<file path="src/rtl/reg_wb_port_if.sv">
// Bundle of the writeback-port signals: pipeline writeback, multi-cycle result
// handshake, register-file write outputs and the hazard query lines.
interface reg_wb_port_if #(
  parameter int DEPTH = 2
);
  localparam int CW = $clog2(DEPTH) + 1;

  logic          wb_we;
  logic [4:0]    wb_wa;
  logic [31:0]   wb_wd;

  logic          mdu_issue;
  logic [4:0]    mdu_issue_wa;

  // Result handshake: a transfer happens on a rising edge where mdu_valid and
  // mdu_ready are both high. mdu_ready never depends on mdu_valid.
  logic          mdu_valid;
  logic [4:0]    mdu_wa;
  logic [31:0]   mdu_wd;
  logic          mdu_ready;

  logic          rf_we;
  logic [4:0]    rf_wa;
  logic [31:0]   rf_wd;

  logic [4:0]    q_ra1;
  logic [4:0]    q_ra2;
  logic          q_busy1;
  logic          q_busy2;
  logic [CW-1:0] q_count;

  modport master (
    output wb_we, wb_wa, wb_wd,
    output mdu_issue, mdu_issue_wa,
    output mdu_valid, mdu_wa, mdu_wd,
    input  mdu_ready,
    input  rf_we, rf_wa, rf_wd,
    output q_ra1, q_ra2,
    input  q_busy1, q_busy2, q_count
  );

  modport slave (
    input  wb_we, wb_wa, wb_wd,
    input  mdu_issue, mdu_issue_wa,
    input  mdu_valid, mdu_wa, mdu_wd,
    output mdu_ready,
    output rf_we, rf_wa, rf_wd,
    input  q_ra1, q_ra2,
    output q_busy1, q_busy2, q_count
  );
endinterface

</file>
<file path="src/rtl/reg_wb_port.sv">
// Single register-file write port shared by the pipeline writeback and a queue
// of multi-cycle-unit results; also tracks registers with outstanding writes.
module reg_wb_port #(
  parameter int DEPTH = 2
) (
  input  logic          clk,
  input  logic          rst,
  reg_wb_port_if.slave  bus
);
  localparam int PW = $clog2(DEPTH);
  localparam int CW = PW + 1;

  logic [4:0]    wa_mem [DEPTH];
  logic [31:0]   wd_mem [DEPTH];
  logic [PW-1:0] wr_ptr;
  logic [PW-1:0] rd_ptr;
  logic [CW-1:0] count;
  logic [31:0]   pending;
  logic [31:0]   pending_nxt;

  logic          rf_we_q;
  logic [4:0]    rf_wa_q;
  logic [31:0]   rf_wd_q;

  logic          ready;
  logic          xfer;
  logic          push;
  logic          pipe_wr;
  logic          pop;
  logic [4:0]    head_wa;
  logic [31:0]   head_wd;

  assign ready   = !rst && (count < CW'(DEPTH));
  assign xfer    = bus.mdu_valid && ready;
  // Results for r0 are accepted so the unit is never stalled, then dropped.
  assign push    = xfer && (bus.mdu_wa != 5'd0);
  assign pipe_wr = bus.wb_we && (bus.wb_wa != 5'd0);
  assign pop     = !pipe_wr && (count != '0);
  assign head_wa = wa_mem[rd_ptr];
  assign head_wd = wd_mem[rd_ptr];

  // Set beats clear so a re-issue to the register being drained stays tracked.
  always_comb begin
    pending_nxt = pending;
    if (pop) pending_nxt[head_wa] = 1'b0;
    if (bus.mdu_issue && (bus.mdu_issue_wa != 5'd0)) pending_nxt[bus.mdu_issue_wa] = 1'b1;
  end

  always_ff @(posedge clk) begin
    if (push) begin
      wa_mem[wr_ptr] <= bus.mdu_wa;
      wd_mem[wr_ptr] <= bus.mdu_wd;
    end
  end

  always_ff @(posedge clk) begin
    if (rst) begin
      wr_ptr  <= '0;
      rd_ptr  <= '0;
      count   <= '0;
      pending <= '0;
    end else begin
      if (push) wr_ptr <= wr_ptr + 1'b1;
      if (pop)  rd_ptr <= rd_ptr + 1'b1;
      count   <= count + CW'(push) - CW'(pop);
      pending <= pending_nxt;
    end
  end

  always_ff @(posedge clk) begin
    if (rst) begin
      rf_we_q <= 1'b0;
      rf_wa_q <= '0;
      rf_wd_q <= '0;
    end else if (pipe_wr) begin
      rf_we_q <= 1'b1;
      rf_wa_q <= bus.wb_wa;
      rf_wd_q <= bus.wb_wd;
    end else if (pop) begin
      rf_we_q <= 1'b1;
      rf_wa_q <= head_wa;
      rf_wd_q <= head_wd;
    end else begin
      rf_we_q <= 1'b0;
    end
  end

  // A write sitting on rf_* has left the queue but is not yet in the file.
  assign bus.q_busy1 = (bus.q_ra1 != 5'd0) &&
                       (pending[bus.q_ra1] || (rf_we_q && (rf_wa_q == bus.q_ra1)));
  assign bus.q_busy2 = (bus.q_ra2 != 5'd0) &&
                       (pending[bus.q_ra2] || (rf_we_q && (rf_wa_q == bus.q_ra2)));

  assign bus.mdu_ready = ready;
  assign bus.q_count   = count;
  assign bus.rf_we     = rf_we_q;
  assign bus.rf_wa     = rf_wa_q;
  assign bus.rf_wd     = rf_wd_q;
endmodule

</file>
<file path="src/flat_wrapper.sv">
// flat-port wrapper written by rule: the top's interface ports become plain ports
module reg_wb_port_flat 
#(
  parameter int DEPTH = 2
)
  (clk, rst, bus_wb_we, bus_wb_wa, bus_wb_wd, bus_mdu_issue, bus_mdu_issue_wa, bus_mdu_valid, bus_mdu_wa, bus_mdu_wd, bus_mdu_ready, bus_rf_we, bus_rf_wa, bus_rf_wd, bus_q_ra1, bus_q_ra2, bus_q_busy1, bus_q_busy2, bus_q_count);
  reg_wb_port_if #(.DEPTH(DEPTH)) bus_i ();
  input  logic clk;
  input  logic rst;
  input wire logic [$bits(bus_i.wb_we)-1:0] bus_wb_we;
  input wire logic [$bits(bus_i.wb_wa)-1:0] bus_wb_wa;
  input wire logic [$bits(bus_i.wb_wd)-1:0] bus_wb_wd;
  input wire logic [$bits(bus_i.mdu_issue)-1:0] bus_mdu_issue;
  input wire logic [$bits(bus_i.mdu_issue_wa)-1:0] bus_mdu_issue_wa;
  input wire logic [$bits(bus_i.mdu_valid)-1:0] bus_mdu_valid;
  input wire logic [$bits(bus_i.mdu_wa)-1:0] bus_mdu_wa;
  input wire logic [$bits(bus_i.mdu_wd)-1:0] bus_mdu_wd;
  output wire logic [$bits(bus_i.mdu_ready)-1:0] bus_mdu_ready;
  output wire logic [$bits(bus_i.rf_we)-1:0] bus_rf_we;
  output wire logic [$bits(bus_i.rf_wa)-1:0] bus_rf_wa;
  output wire logic [$bits(bus_i.rf_wd)-1:0] bus_rf_wd;
  input wire logic [$bits(bus_i.q_ra1)-1:0] bus_q_ra1;
  input wire logic [$bits(bus_i.q_ra2)-1:0] bus_q_ra2;
  output wire logic [$bits(bus_i.q_busy1)-1:0] bus_q_busy1;
  output wire logic [$bits(bus_i.q_busy2)-1:0] bus_q_busy2;
  output wire logic [$bits(bus_i.q_count)-1:0] bus_q_count;
  assign bus_i.wb_we = bus_wb_we;
  assign bus_i.wb_wa = bus_wb_wa;
  assign bus_i.wb_wd = bus_wb_wd;
  assign bus_i.mdu_issue = bus_mdu_issue;
  assign bus_i.mdu_issue_wa = bus_mdu_issue_wa;
  assign bus_i.mdu_valid = bus_mdu_valid;
  assign bus_i.mdu_wa = bus_mdu_wa;
  assign bus_i.mdu_wd = bus_mdu_wd;
  assign bus_mdu_ready = bus_i.mdu_ready;
  assign bus_rf_we = bus_i.rf_we;
  assign bus_rf_wa = bus_i.rf_wa;
  assign bus_rf_wd = bus_i.rf_wd;
  assign bus_i.q_ra1 = bus_q_ra1;
  assign bus_i.q_ra2 = bus_q_ra2;
  assign bus_q_busy1 = bus_i.q_busy1;
  assign bus_q_busy2 = bus_i.q_busy2;
  assign bus_q_count = bus_i.q_count;
  reg_wb_port #(.DEPTH(DEPTH)) u_core (.clk(clk), .rst(rst), .bus(bus_i));
endmodule
</file>
<file path="config.mk">
export PLATFORM = asap7
export DESIGN_NAME = reg_wb_port_flat
export DESIGN_NICKNAME = d
export VERILOG_FILES = /design/src/rtl/reg_wb_port_if.sv /design/src/rtl/reg_wb_port.sv /design/src/flat_wrapper.sv
export SDC_FILE = /design/constraint.sdc
export NUM_CORES = 1
export LEC_CHECK = 0
export ABC_AREA = 1
export BUFFER_PORTS_ARGS = -buffer_cell BUFx4_ASAP7_75t_R
export CAP_MARGIN = 20
export CORE_MARGIN = 1
export CORE_UTILIZATION = 25
export CORNER = TC
export DETAILED_ROUTE_END_ITERATION = 10
export PLACE_DENSITY = 0.48
export SYNTH_ARGS = -nofsm -noshare
export SYNTH_HDL_FRONTEND = slang
export SYNTH_SLANG_ARGS = --single-unit
</file>
<file path="constraint.sdc">
# times in ps, capacitances in fF
create_clock -name clk -period 716 [get_ports clk]
set_input_delay 0 -clock clk [delete_from_list [all_inputs] [get_ports clk]]
set_output_delay 0 -clock clk [all_outputs]
set_load 2 [all_outputs]
</file>
* Word level (Yosys, flattened, before mapping)
Memory sizes are Yosys's and may differ from the RTL's. A register that Yosys moved wholly into a read port is not among the register bits.
Index checks and enable logic that the tools add are counted.
** Word-level totals
- Logic and storage cells :: 70
- Flip-flop bits (word level) :: 74
- Input bits :: 94
- RAM bits :: 74
- Output and inout port bits :: 43
- Memories :: 2
** Cells by class
- Bitwise logic cells :: 3
- $add $sub $neg :: 4
- Reductions and logical operators :: 23
- Multiplexer cells :: 22
- Eq/ne operators :: 2
- $lt $le $gt $ge :: 7
** Memories
- u_core.wd_mem :: words 2, bits a word 32, rd ports 1, clocked after memory_dff 1, wr ports 1, RTL line reg_wb_port.sv:14 : logic [31:0] wd_mem [DEPTH];
- u_core.wa_mem :: words 2, bits a word 5, rd ports 1, clocked after memory_dff 1, wr ports 1, RTL line reg_wb_port.sv:13 : logic [4:0] wa_mem [DEPTH];
** Operators by type and width (number)
- $mux W32 :: 4
- $and A32 B32 Y32 :: 1
- $not A32 Y32 :: 1
- $or A32 B32 Y32 :: 1
- $reduce_bool A5 Y1 :: 5
- $lt A5 B6 Y1 const B :: 4
- $logic_and A1 B1 Y1 :: 12
- $mux W1 :: 12
- $bmux W1 S5 :: 2
- $demux W1 S5 :: 2
- $eq A5 B5 Y1 :: 2
- $ge A5 B1 Y1 const B :: 2
- $mux W5 :: 2
- $reduce_bool A2 Y1 :: 2
- $add A1 B1 Y1 const B :: 2
- $add A2 B1 Y2 :: 1
- $logic_not A1 Y1 :: 2
- $logic_or A1 B1 Y1 :: 2
- $lt A2 B2 Y1 const B :: 1
- $sub A2 B1 Y2 :: 1

* Depth between registers and ports, before layout
Gate-level depths: netlist of run 1.
- Depth after elaboration :: 9
- Mapped depth :: 9
- Depth with buffers taken out :: 8

* Worst setup path after synthesis of run 1
OpenSTA, ideal clock, no wires.
- Kind :: reg-to-reg
- Start point :: register u_core.count[1], in the netlist u_core.bus.q_count[1]
- End point :: memory u_core.wa_mem[1][2]
- Data arrival time :: 225.2 ps
- Setup slack :: 470.9 ps
- Buffers on the path :: 2
- Setup time :: 19.9 ps
- Stages on the path, launching flop included :: 9
- Required time :: 696.1 ps
- Clock period less this slack :: 245.1 ps
- Cell sequence :: DFFHQNx1 -> INVx3 -> NOR2x2 -> NAND2x1 -> AO21x2 -> NOR2x2 -> BUFx12f -> BUFx3 -> AO21x1
** On the way
- Cells in the longest elaborated chain, start to end :: 6
** RTL lines
- from (decl) :: RTL line reg_wb_port.sv:17 : logic [CW-1:0] count;
- from (signal assigned) :: RTL line reg_wb_port.sv:65 : count <= count + CW'(push) - CW'(pop);
- $lt A2 B2 Y1 :: RTL line reg_wb_port.sv:33 : assign ready = !rst && (count < CW'(DEPTH));
- $logic_and A1 B1 Y1 :: RTL line reg_wb_port.sv:33
- named net bus_mdu_ready :: RTL line flat_wrapper.sv:18 : output wire logic [$bits(bus_i.mdu_ready)-1:0] bus_mdu_ready;
- $logic_and A1 B1 Y1 :: RTL line reg_wb_port.sv:34 : assign xfer = bus.mdu_valid && ready;
- $logic_and A1 B1 Y1 :: RTL line reg_wb_port.sv:36 : assign push = xfer && (bus.mdu_wa != 5'd0);
- $mux W1 :: RTL line reg_wb_port.sv:50 : if (push) begin
- $mux W1 (implied by the code) :: RTL line reg_wb_port.sv:51 : wa_mem[wr_ptr] <= bus.mdu_wa;
- to (decl) :: RTL line reg_wb_port.sv:13
The timed path passes the listed nets, and every way through them passes these cells.

* Final worst setup path of run 1
- Start point :: register u_core.count[1], in the netlist u_core.bus.q_count[1]
- End point :: memory u_core.wd_mem[1][8]
** On the way
- Cells in the longest elaborated chain, start to end :: 6
** RTL lines
- $lt A2 B2 Y1 :: RTL line reg_wb_port.sv:33
- $logic_and A1 B1 Y1 :: RTL line reg_wb_port.sv:33
- $logic_and A1 B1 Y1 :: RTL line reg_wb_port.sv:34
- $logic_and A1 B1 Y1 :: RTL line reg_wb_port.sv:36
- $mux W1 :: RTL line reg_wb_port.sv:50
- $mux W1 (implied by the code) :: RTL line reg_wb_port.sv:52 : wd_mem[wr_ptr] <= bus.mdu_wd;
- to (decl) :: RTL line reg_wb_port.sv:14
Every way passes these cells.

==> results.json, run 1 <==
{
  "status": "finished with violations",
  "violations": "negative hold slack",
  "area_delta_synth_final_pct": 36.44,
  "critPathKind": "reg2reg",
  "start_util": 0.2549,
  "rows": 80,
  "drtIter0Drc": 133,
  "relSlewSlack": 0.2289,
  "via_per_inst": 6.127,
  "cts-root-buf": "BUFx8",
  "overflow": 0,
  "end_kind": "flop",
  "die_h_um": 23.95,
  "syn_avg_cell_area_sq_um": 0.1234,
  "route.m4.wl_um": 152,
  "grt_pass1_wl_um": 4769,
  "crit_required_ps": 788,
  "ctsHoldBuffers": 253,
  "path_max_fanout": 48,
  "max_freq_ghz": 2.435,
  "die_area_sq_um": 573.4,
  "worst_slew_pin_slew_ps": 246.8,
  "final_net_count": 1473,
  "pin_count": 137,
  "holdWs_ps": -2.172,
  "cts_resized": 0,
  "final_layout_size_suffix_gt1_frac": 0.4088,
  "crit_family": "simple AND/OR/NAND/NOR gates",
  "cp-start-kind": "flop",
  "cts_tree": "done",
  "syn_area_sq_um": 120.4,
  "ant_nets": 0,
  "maxUsedRoutingLayer": "M5",
  "dp_hpwl_um": 2215,
  "arrival_ps": 483,
  "htreeDepth": 4,
  "drc": 0,
  "grt_setup_unrepaired": "false",
  "design_area_sq_um": 164.3,
  "hold_path.class": "in2reg",
  "place_congestion": 0.5328,
  "crit_top_cell": "NOR2x2",
  "wl_um": 3069,
  "ir_worst_vdd_v": 0.002347,
  "wl_m2_um": 1378,
  "final_cells": 1552,
  "critPathSlowestCell": "NOR2x2",
  "power_density_nw_per_um2": 5529,
  "clock_skew_ps": 6.299,
  "path_cells": "INVx3 -> NOR2x2 -> NAND2x1 -> AO21x2 -> NOR2x2 -> BUFx3 -> NOR2x1 -> AO21x1 -> BUFx2",
  "cts.clk_slew.worst_paths_ps": 12,
  "setup-violations-final": 0,
  "synthDistinctLibCells": 29,
  "grt_use_total": 0.06498,
  "synthFlopType": "DFFHQNx1",
  "diodes": 0,
  "die_w_um": 23.95,
  "synth_nets": 1070,
  "clock_sinks": 149,
  "p_leak_nw": 142.9,
  "grt_max_degree": 65,
  "vias": 9509,
  "cp_slowest_stage_delay_ps": 92,
  "ys_seq_area_frac": 0.3609,
  "ys_seq_elements": 149,
  "dr.pass1.iters": 3,
  "m3WireLength_um": 1419,
  "io_buffers": 136,
  "clock_path_buffers": 2,
  "fin_tns_setup_ps": 0,
  "drv_cap": 0,
  "dp.cells": 1218,
  "drt-wirelength-per-cell_um": 1.977,
  "post_cts.repair.setup_buffers": 0,
  "post_dp_cell_area_sq_um": 133.6,
  "cts-buffers-inserted": 17,
  "r2r_slack_ps": 305,
  "fin_crit_sh": 0.5735,
  "period_minus_slack_ps": 410.6,
  "syn_inst": 976,
  "final_hold_viol_count": 2,
  "grt_pass1_vias": 8923,
  "async_flop_share": 0,
  "yosysWarnings": 1,
  "cp_num_buf_inv": 3,
  "finalMaxSlewViolations": 0,
  "coreArea_sq_um": 472.4,
  "clock_latency_ps": 79
}
synth_stat cells, types with 16 or more instances:
master    instances  area [sq um]
AND2x2           19         1.662
OA21x2           16         1.633
AND3x1           29         2.537
AOI21x1          76         8.865
AO21x1          126         11.02
INVx1           117         5.118
DFFHQNx1        149         43.45
AO21x2           19         1.939
BUFx2            40         2.916
AOI22x1          22         3.208
NOR2x1          146         12.77
OAI21x1          50         5.832
NAND2x1          87         7.611
power by group:
group          switching (W)  internal (W)  leakage [nW]
registers          0.0000275      0.000308          33.8
clock network       0.000126      0.000217          12.4
logic               0.000106      0.000123          96.7
final cells by class:
class,count,area [sq um]
Clock buffer,22,6.940
Clock inverter,10,1.735
Fill cell,2292,308.1
Inverter,122,5.438
Multi-Input combinational cell,645,65.61
Sequential cell,149,43.46
Tap cell,160,4.666
Timing Repair Buffer,444,36.42
state kept, by name, summed over array words and instances, names as in the netlist, named ones only:
| signal | count |
|---|---|
| u_core.bus.q_count | 2 |
| u_core.bus.rf_we | 1 |
| u_core.wd_mem | 64 |
| u_core.wa_mem | 10 |
| u_core.rd_ptr | 1 |
| u_core.wr_ptr | 1 |
| u_core.bus.rf_wd | 32 |
| u_core.pending | 32 |
| u_core.bus.rf_wa | 5 |
cell families (layout without fill, tap and decap cells):
kind of cell,Yosys count,count (layout),share of synthesized area
buffers and inverters,182,598,0.09421
xor gates and xnor gates,10,10,0.01332
AOI/OAI and AO/OA,329,329,0.3058
and+or+nand+nor,306,306,0.2258
DFF,149,149,0.3609
cells in the final DEF (no fill, tap or decap), drive strengths merged, types with 4 or more instances in the layout:
cell type  instances
DFFHQN           149
AND3              29
AOI21             76
XNOR2              6
NAND2             87
AND2              19
OA21              16
AOI211             4
BUF              466
OR3               14
NOR2             151
AO31              15
INV              129
AOI22             22
AO21             145
OAI21             50
XOR2               4
final timing paths:
check                        start               endpoint  cells past startpoint
max reg2reg  u_core.bus.q_count[1]    u_core.wd_mem[1][8]                      9
min                  bus_mdu_valid  u_core.bus.q_count[1]                      6
max          u_core.bus.q_count[1]    u_core.wd_mem[1][8]                      9
min reg2reg          u_core.rd_ptr                   flop                      1
layer usage:
| layer | vias up | track usage |
|---|---|---|
| M1 | 3986 | - |
| M2 | 5104 | 0.1574 |
| M3 | 320 | 0.1217 |
| M4 | 99 | 0.01842 |
| M5 | 0 | 0.02073 |
| M6 | 0 | 0 |
| M7 | - | 0 |
worst register-to-register path: stages (launching register included):
cell,delay (ps)
DFFHQNx1,63
INVx3,16
NOR2x2,13
NAND2x1,10
AO21x2,37
NOR2x2,92
BUFx3,104
NOR2x1,28
AO21x1,25
BUFx2,19
through the flow:
stage | worst slack, ps | hold slack (ps) | power [W] | utilization
after global placement | 263.4 | 33.60 | 0.0005329 | 0.2828
after global routing | 288.4 | 0.4123 | 0.0009365 | 0.3477
after floorplan | 470.9 | 8.198 | 0.0004926 | -
after CTS | 314.8 | -38.21 | 0.0009083 | 0.3402
after detailed placement | 257.8 | 33.89 | 0.0005327 | 0.2828
final | 305.4 | -2.172 | 0.0009082 | 0.3477
No activity file was read; power rests on OpenSTA's default activity.
==> run 2, diff against run 1 <==
==> constraint.sdc (replaced) <==
# times in ps, capacitances in fF
create_clock -name clk -period 420 [get_ports clk]
set_input_delay 0 -clock clk [delete_from_list [all_inputs] [get_ports clk]]
set_output_delay 0 -clock clk [all_outputs]
set_load 2 [all_outputs]
==> results.json, run 2 (same netlist as run 1, synthesis figures left out) <==
{
  "grt_pass1_vias": 8705,
  "p_leak_nw": 142.9,
  "drt-wirelength-per-cell_um": 1.930,
  "cp-start-kind": "flop",
  "overflow": 0,
  "hold_end": "u_core.bus.rf_wd[7]",
  "final_net_count": 1469,
  "finalMaxSlewViolations": 0,
  "relSlewSlack": 0.4845,
  "setup_slack_ps": 64.36,
  "area_delta_synth_final_pct": 36.26,
  "cts_resized": 0,
  "via_per_inst": 6.051,
  "fin_crit_sh": 0.8468,
  "multiInputGateArea_sq_um": 65.61,
  "ctsHoldBuffers": 253,
  "path_max_fanout": 28,
  "wl_m2_um": 1327,
  "io_buffers": 136,
  "reg2reg_depth": 7,
  "max_freq_ghz": 2.812,
  "place_congestion": 0.5280,
  "status": "completed",
  "worstReg2RegEnd": "u_core.bus.rf_wd[15]",
  "die_w_um": 23.95,
  "drtIter0Drc": 107,
  "clock_skew_ps": 8.255,
  "critPathKind": "reg2reg",
  "r2r_start": "u_core.bus.q_count[0]",
  "dp.cells": 1223,
  "cts-root-buf": "BUFx8",
  "end_kind": "flop",
  "crit_start": "u_core.bus.q_count[0]",
  "ant_nets": 0,
  "largest_reg_flops": 64,
  "most-common-layout-cells": "BUFx2 (293), DFFHQNx1 (148), NOR2x1 (146), BUFx4 (136), AO21x1 (126)",
  "start_util": 0.2549,
  "worst_slew_pin_slew_ps": 165.0,
  "period_minus_slack_ps": 355.6,
  "fin_tns_setup_ps": 0,
  "cts.clk_slew.worst_paths_ps": 15,
  "hold_path.class": "in2reg",
  "regArea_sq_um": 43.46,
  "die_h_um": 23.95,
  "final_hold_viol_count": 0,
  "coreArea_sq_um": 472.4,
  "route.m4.wl_um": 173,
  "dr.pass1.iters": 3,
  "post_cts.repair.setup_buffers": 0,
  "die_area_sq_um": 573.4,
  "finalPower_w": 0.001526,
  "min-delay-start": "bus_wb_wd[7]",
  "cts_tree": "done",
  "wl_um": 2988,
  "r2r_slack_ps": 64,
  "place_ws_ps": 106.5,
  "htreeDepth": 4,
  "grt_pass1_wl_um": 4597,
  "power_density_nw_per_um2": 9302,
  "top_register": "u_core.wd_mem",
  "rows": 80,
  "diodes": 0,
  "m3WireLength_um": 1357,
  "ir_worst_vdd_v": 0.003820,
  "grt_max_degree": 43,
  "clock_sinks": 149,
  "setup-violations-final": 0,
  "drc": 0,
  "final_util": 0.3473,
  "final_layout_size_suffix_gt1_frac": 0.4071,
  "final_common_cell": "BUFx2",
  "crit_required_ps": 493,
  "drv_cap": 0,
  "final_cells": 1548,
  "min_path_cells": 6,
  "grt_use_total": 0.06276,
  "dp_hpwl_um": 2180,
  "grt_setup_unrepaired": "false",
  "arrival_ps": 428,
  "clock_latency_ps": 81,
  "pin_count": 137,
  "n_fill_cell": 2238,
  "clock_path_buffers": 2,
  "cts-buffers-inserted": 17,
  "vias": 9367
}
run 2: cell types whose count changed in the layout (fill, tap and decap cells not counted), sizes merged:
cell / before / now
INV: 129 / 131
BUF: 466 / 460
run 2: layer usage:
metal  share of wire  track usage
M2              0.44       0.1507
M6                 0            0
M7                 0            0
M3              0.45       0.1176
M4             0.058      0.01742
M5             0.043      0.02183
run 2: worst max-delay path by stage:
stage | depth (start not counted) | end
finish | 7 | u_core.bus.rf_wd[15]
global route | 7 | u_core.bus.rf_wd[15]
CTS | 7 | u_core.bus.rf_wd[15]
detailed placement | 5 | u_core.bus.rf_wd[10]
global placement | 5 | u_core.bus.rf_wd[19]
floorplan | 8 | u_core.wa_mem[1][2]
run 2: cell type report:
type / count / area share
clock buffers: 20 / 0.03839
clock inverters: 12 / 0.01271
inverters: 122 / 0.03315
well taps: 160 / 0.02844
multi-input cells: 645 / 0.3999
flip-flops and latches: 149 / 0.2649
repair buffers: 440 / 0.2224
run 2: through the flow:
step | instance area (sq um) | hold WS (ps)
after floorplan | 120.4 | 8.198
after global placement | 134.3 | 33.65
after detailed placement | 134.3 | 33.65
after CTS | 161.1 | -32.04
after global routing | 164.1 | 0.3496
final | 164.1 | 2.121
run 2: critical path: stages, from the launching register on:
cell      delay, ps
DFFHQNx1         65
AND2x2           36
NAND2x1          52
INVx2            87
AOI22x1          36
BUFx2            27
AOI21x1           9
BUFx2            27
run 2: power by group:
part,internal [W],switching (W)
Combinational,0.000208,0.000178
Sequential,0.000525,0.0000469
Clock,0.000343,0.000225
Total,0.00108,0.000450
==> run 3, diff against run 2 <==
--- a/config.mk
+++ b/config.mk
@@ -12,7 +12,7 @@
 export CORE_UTILIZATION = 25
 export CORNER = TC
 export DETAILED_ROUTE_END_ITERATION = 10
-export PLACE_DENSITY = 0.48
+export PLACE_DENSITY = 0.5
 export SYNTH_ARGS = -nofsm -noshare
 export SYNTH_HDL_FRONTEND = slang
 export SYNTH_SLANG_ARGS = --single-unit
==> constraint.sdc (replaced) <==
# times in ps, capacitances in fF
create_clock -name clk -period 325 [get_ports clk]
set_input_delay 0 -clock clk [delete_from_list [all_inputs] [get_ports clk]]
set_output_delay 0 -clock clk [all_outputs]
set_load 2 [all_outputs]
==> results.json, run 3 (same netlist as run 1, synthesis figures left out) <==
{
  "status": "completed",
  "top_register": "u_core.wd_mem",
  "place_congestion": 0.5328,
  "grt_setup_unrepaired": "false",
  "diodes": 0,
  "place_ws_ps": 50.09,
  "period_minus_slack_ps": 305.8,
  "holdWs_ps": 0.2157,
  "vias": 9303,
  "path_max_fanout": 38,
  "critPathKind": "reg2reg",
  "io_buffers": 136,
  "ir_worst_vdd_v": 0.004689,
  "clock_latency_ps": 80,
  "drt-wirelength-per-cell_um": 1.925,
  "grt_pass1_wl_um": 4653,
  "finalMaxSlewViolations": 0,
  "final_net_count": 1458,
  "arrival_ps": 378,
  "fin_crit_sh": 0.9411,
  "drtIter0Drc": 92,
  "most-common-layout-cells": "BUFx2 (277), DFFHQNx1 (148), NOR2x1 (146), BUFx4 (136), AO21x1 (126)",
  "area_delta_synth_final_pct": 36.00,
  "coreArea_sq_um": 472.4,
  "overflow": 0,
  "cp_slowest_stage_delay_ps": 87,
  "clock_sinks": 149,
  "via_per_inst": 6.053,
  "start_util": 0.2549,
  "final_common_cell": "BUFx2",
  "clock_skew_ps": 9.030,
  "max_freq_ghz": 3.270,
  "final_hold_viol_count": 0,
  "largest_reg_flops": 64,
  "htreeDepth": 4,
  "power_density_nw_per_um2": 12190,
  "critPathSlowestCell": "DFFHQNx2",
  "crit_family": "buffers and inverters",
  "grt_pass1_vias": 8909,
  "setup_slack_ps": 19.16,
  "final_layout_size_suffix_gt1_frac": 0.4023,
  "cts.clk_slew.worst_paths_ps": 13,
  "die_h_um": 23.95,
  "setup-violations-final": 0,
  "end_kind": "flop",
  "rows": 80,
  "cts-root-buf": "BUFx8",
  "crit_top_cell": "BUFx2",
  "wl_um": 2959,
  "worst_slew_pin_slew_ps": 142.1,
  "cts_tree": "done",
  "post_cts.repair.setup_buffers": 0,
  "dp.cells": 1229,
  "fin_tns_setup_ps": 0,
  "relSlewSlack": 0.5561,
  "cts_resized": 0,
  "cp-start-kind": "flop",
  "crit_required_ps": 397,
  "grt_max_degree": 50,
  "p_leak_nw": 143.1,
  "path_cells": "BUFx3 -> NOR2x1 -> AO21x1 -> AOI22x1 -> BUFx2 -> AOI21x1 -> BUFx2",
  "cts-buffers-inserted": 17,
  "drc": 0,
  "die_w_um": 23.95,
  "drv_cap": 0,
  "clock_path_buffers": 2,
  "hold_path.class": "in2reg",
  "die_area_sq_um": 573.4,
  "pin_count": 137,
  "dr.pass1.iters": 4,
  "final_cells": 1537,
  "dp_hpwl_um": 2212,
  "ctsHoldBuffers": 253,
  "cp_num_buf_inv": 3,
  "ant_nets": 0,
  "grt_use_total": 0.06299
}
[run 3: per-layer routing]
metal	track usage	part of all wire	routed length (um)	up-vias
M7	0	0	0	-
M6	0	0	0	0
M5	0.01969	0.042	123	0
M4	0.01623	0.052	155	95
M3	0.1190	0.46	1357	337
M2	0.1533	0.45	1322	4915
M1	-	-	-	3956
[run 3: cell type report]
class	instances	area (sq um)
fill	2314	308.6
multi-input combinational	645	65.61
sequential	149	43.46
timing repair buffer	429	35.84
clock buffer	25	7.334
inverter	122	5.438
tap	160	4.666
clock inverter	7	1.400
[run 3: worst reg2reg max path, delay by kind of cell (launching register included)]
family	cells	stage delay, ps
DFF	1	87
and+or+nand+nor	1	44
AOI/OAI and AO/OA	3	57
buffers and inverters	3	114
[run 3: worst paths after layout]
kind / end / startpoint / slack (ps) / cells past startpoint
max: u_core.bus.rf_wd[6] / flop / 19 / 7
min: u_core.pending[9] / bus_mdu_issue_wa[3] / 0.2 / 5
max reg2reg: u_core.bus.rf_wd[6] / flop / 19 / 7
min reg2reg: u_core.bus.rf_wd[27] / u_core.bus.rf_wd[27] / 65 / 2
[run 3: power by group]
group          internal (W)  total (W)  switching (W)
logic              0.000269   0.000499       0.000230
clock network      0.000493   0.000758       0.000264
registers          0.000679   0.000740      0.0000619
[run 3: per-stage QoR]
step	total power [W]	utilization	cell area, sq um
after floorplan	0.001085	-	120.4
after global placement	0.001175	0.2856	134.9
after detailed placement	0.001175	0.2856	134.9
after CTS	0.002005	0.3431	162.1
after global routing	0.002057	0.3466	163.7
final	0.001997	0.3466	163.7
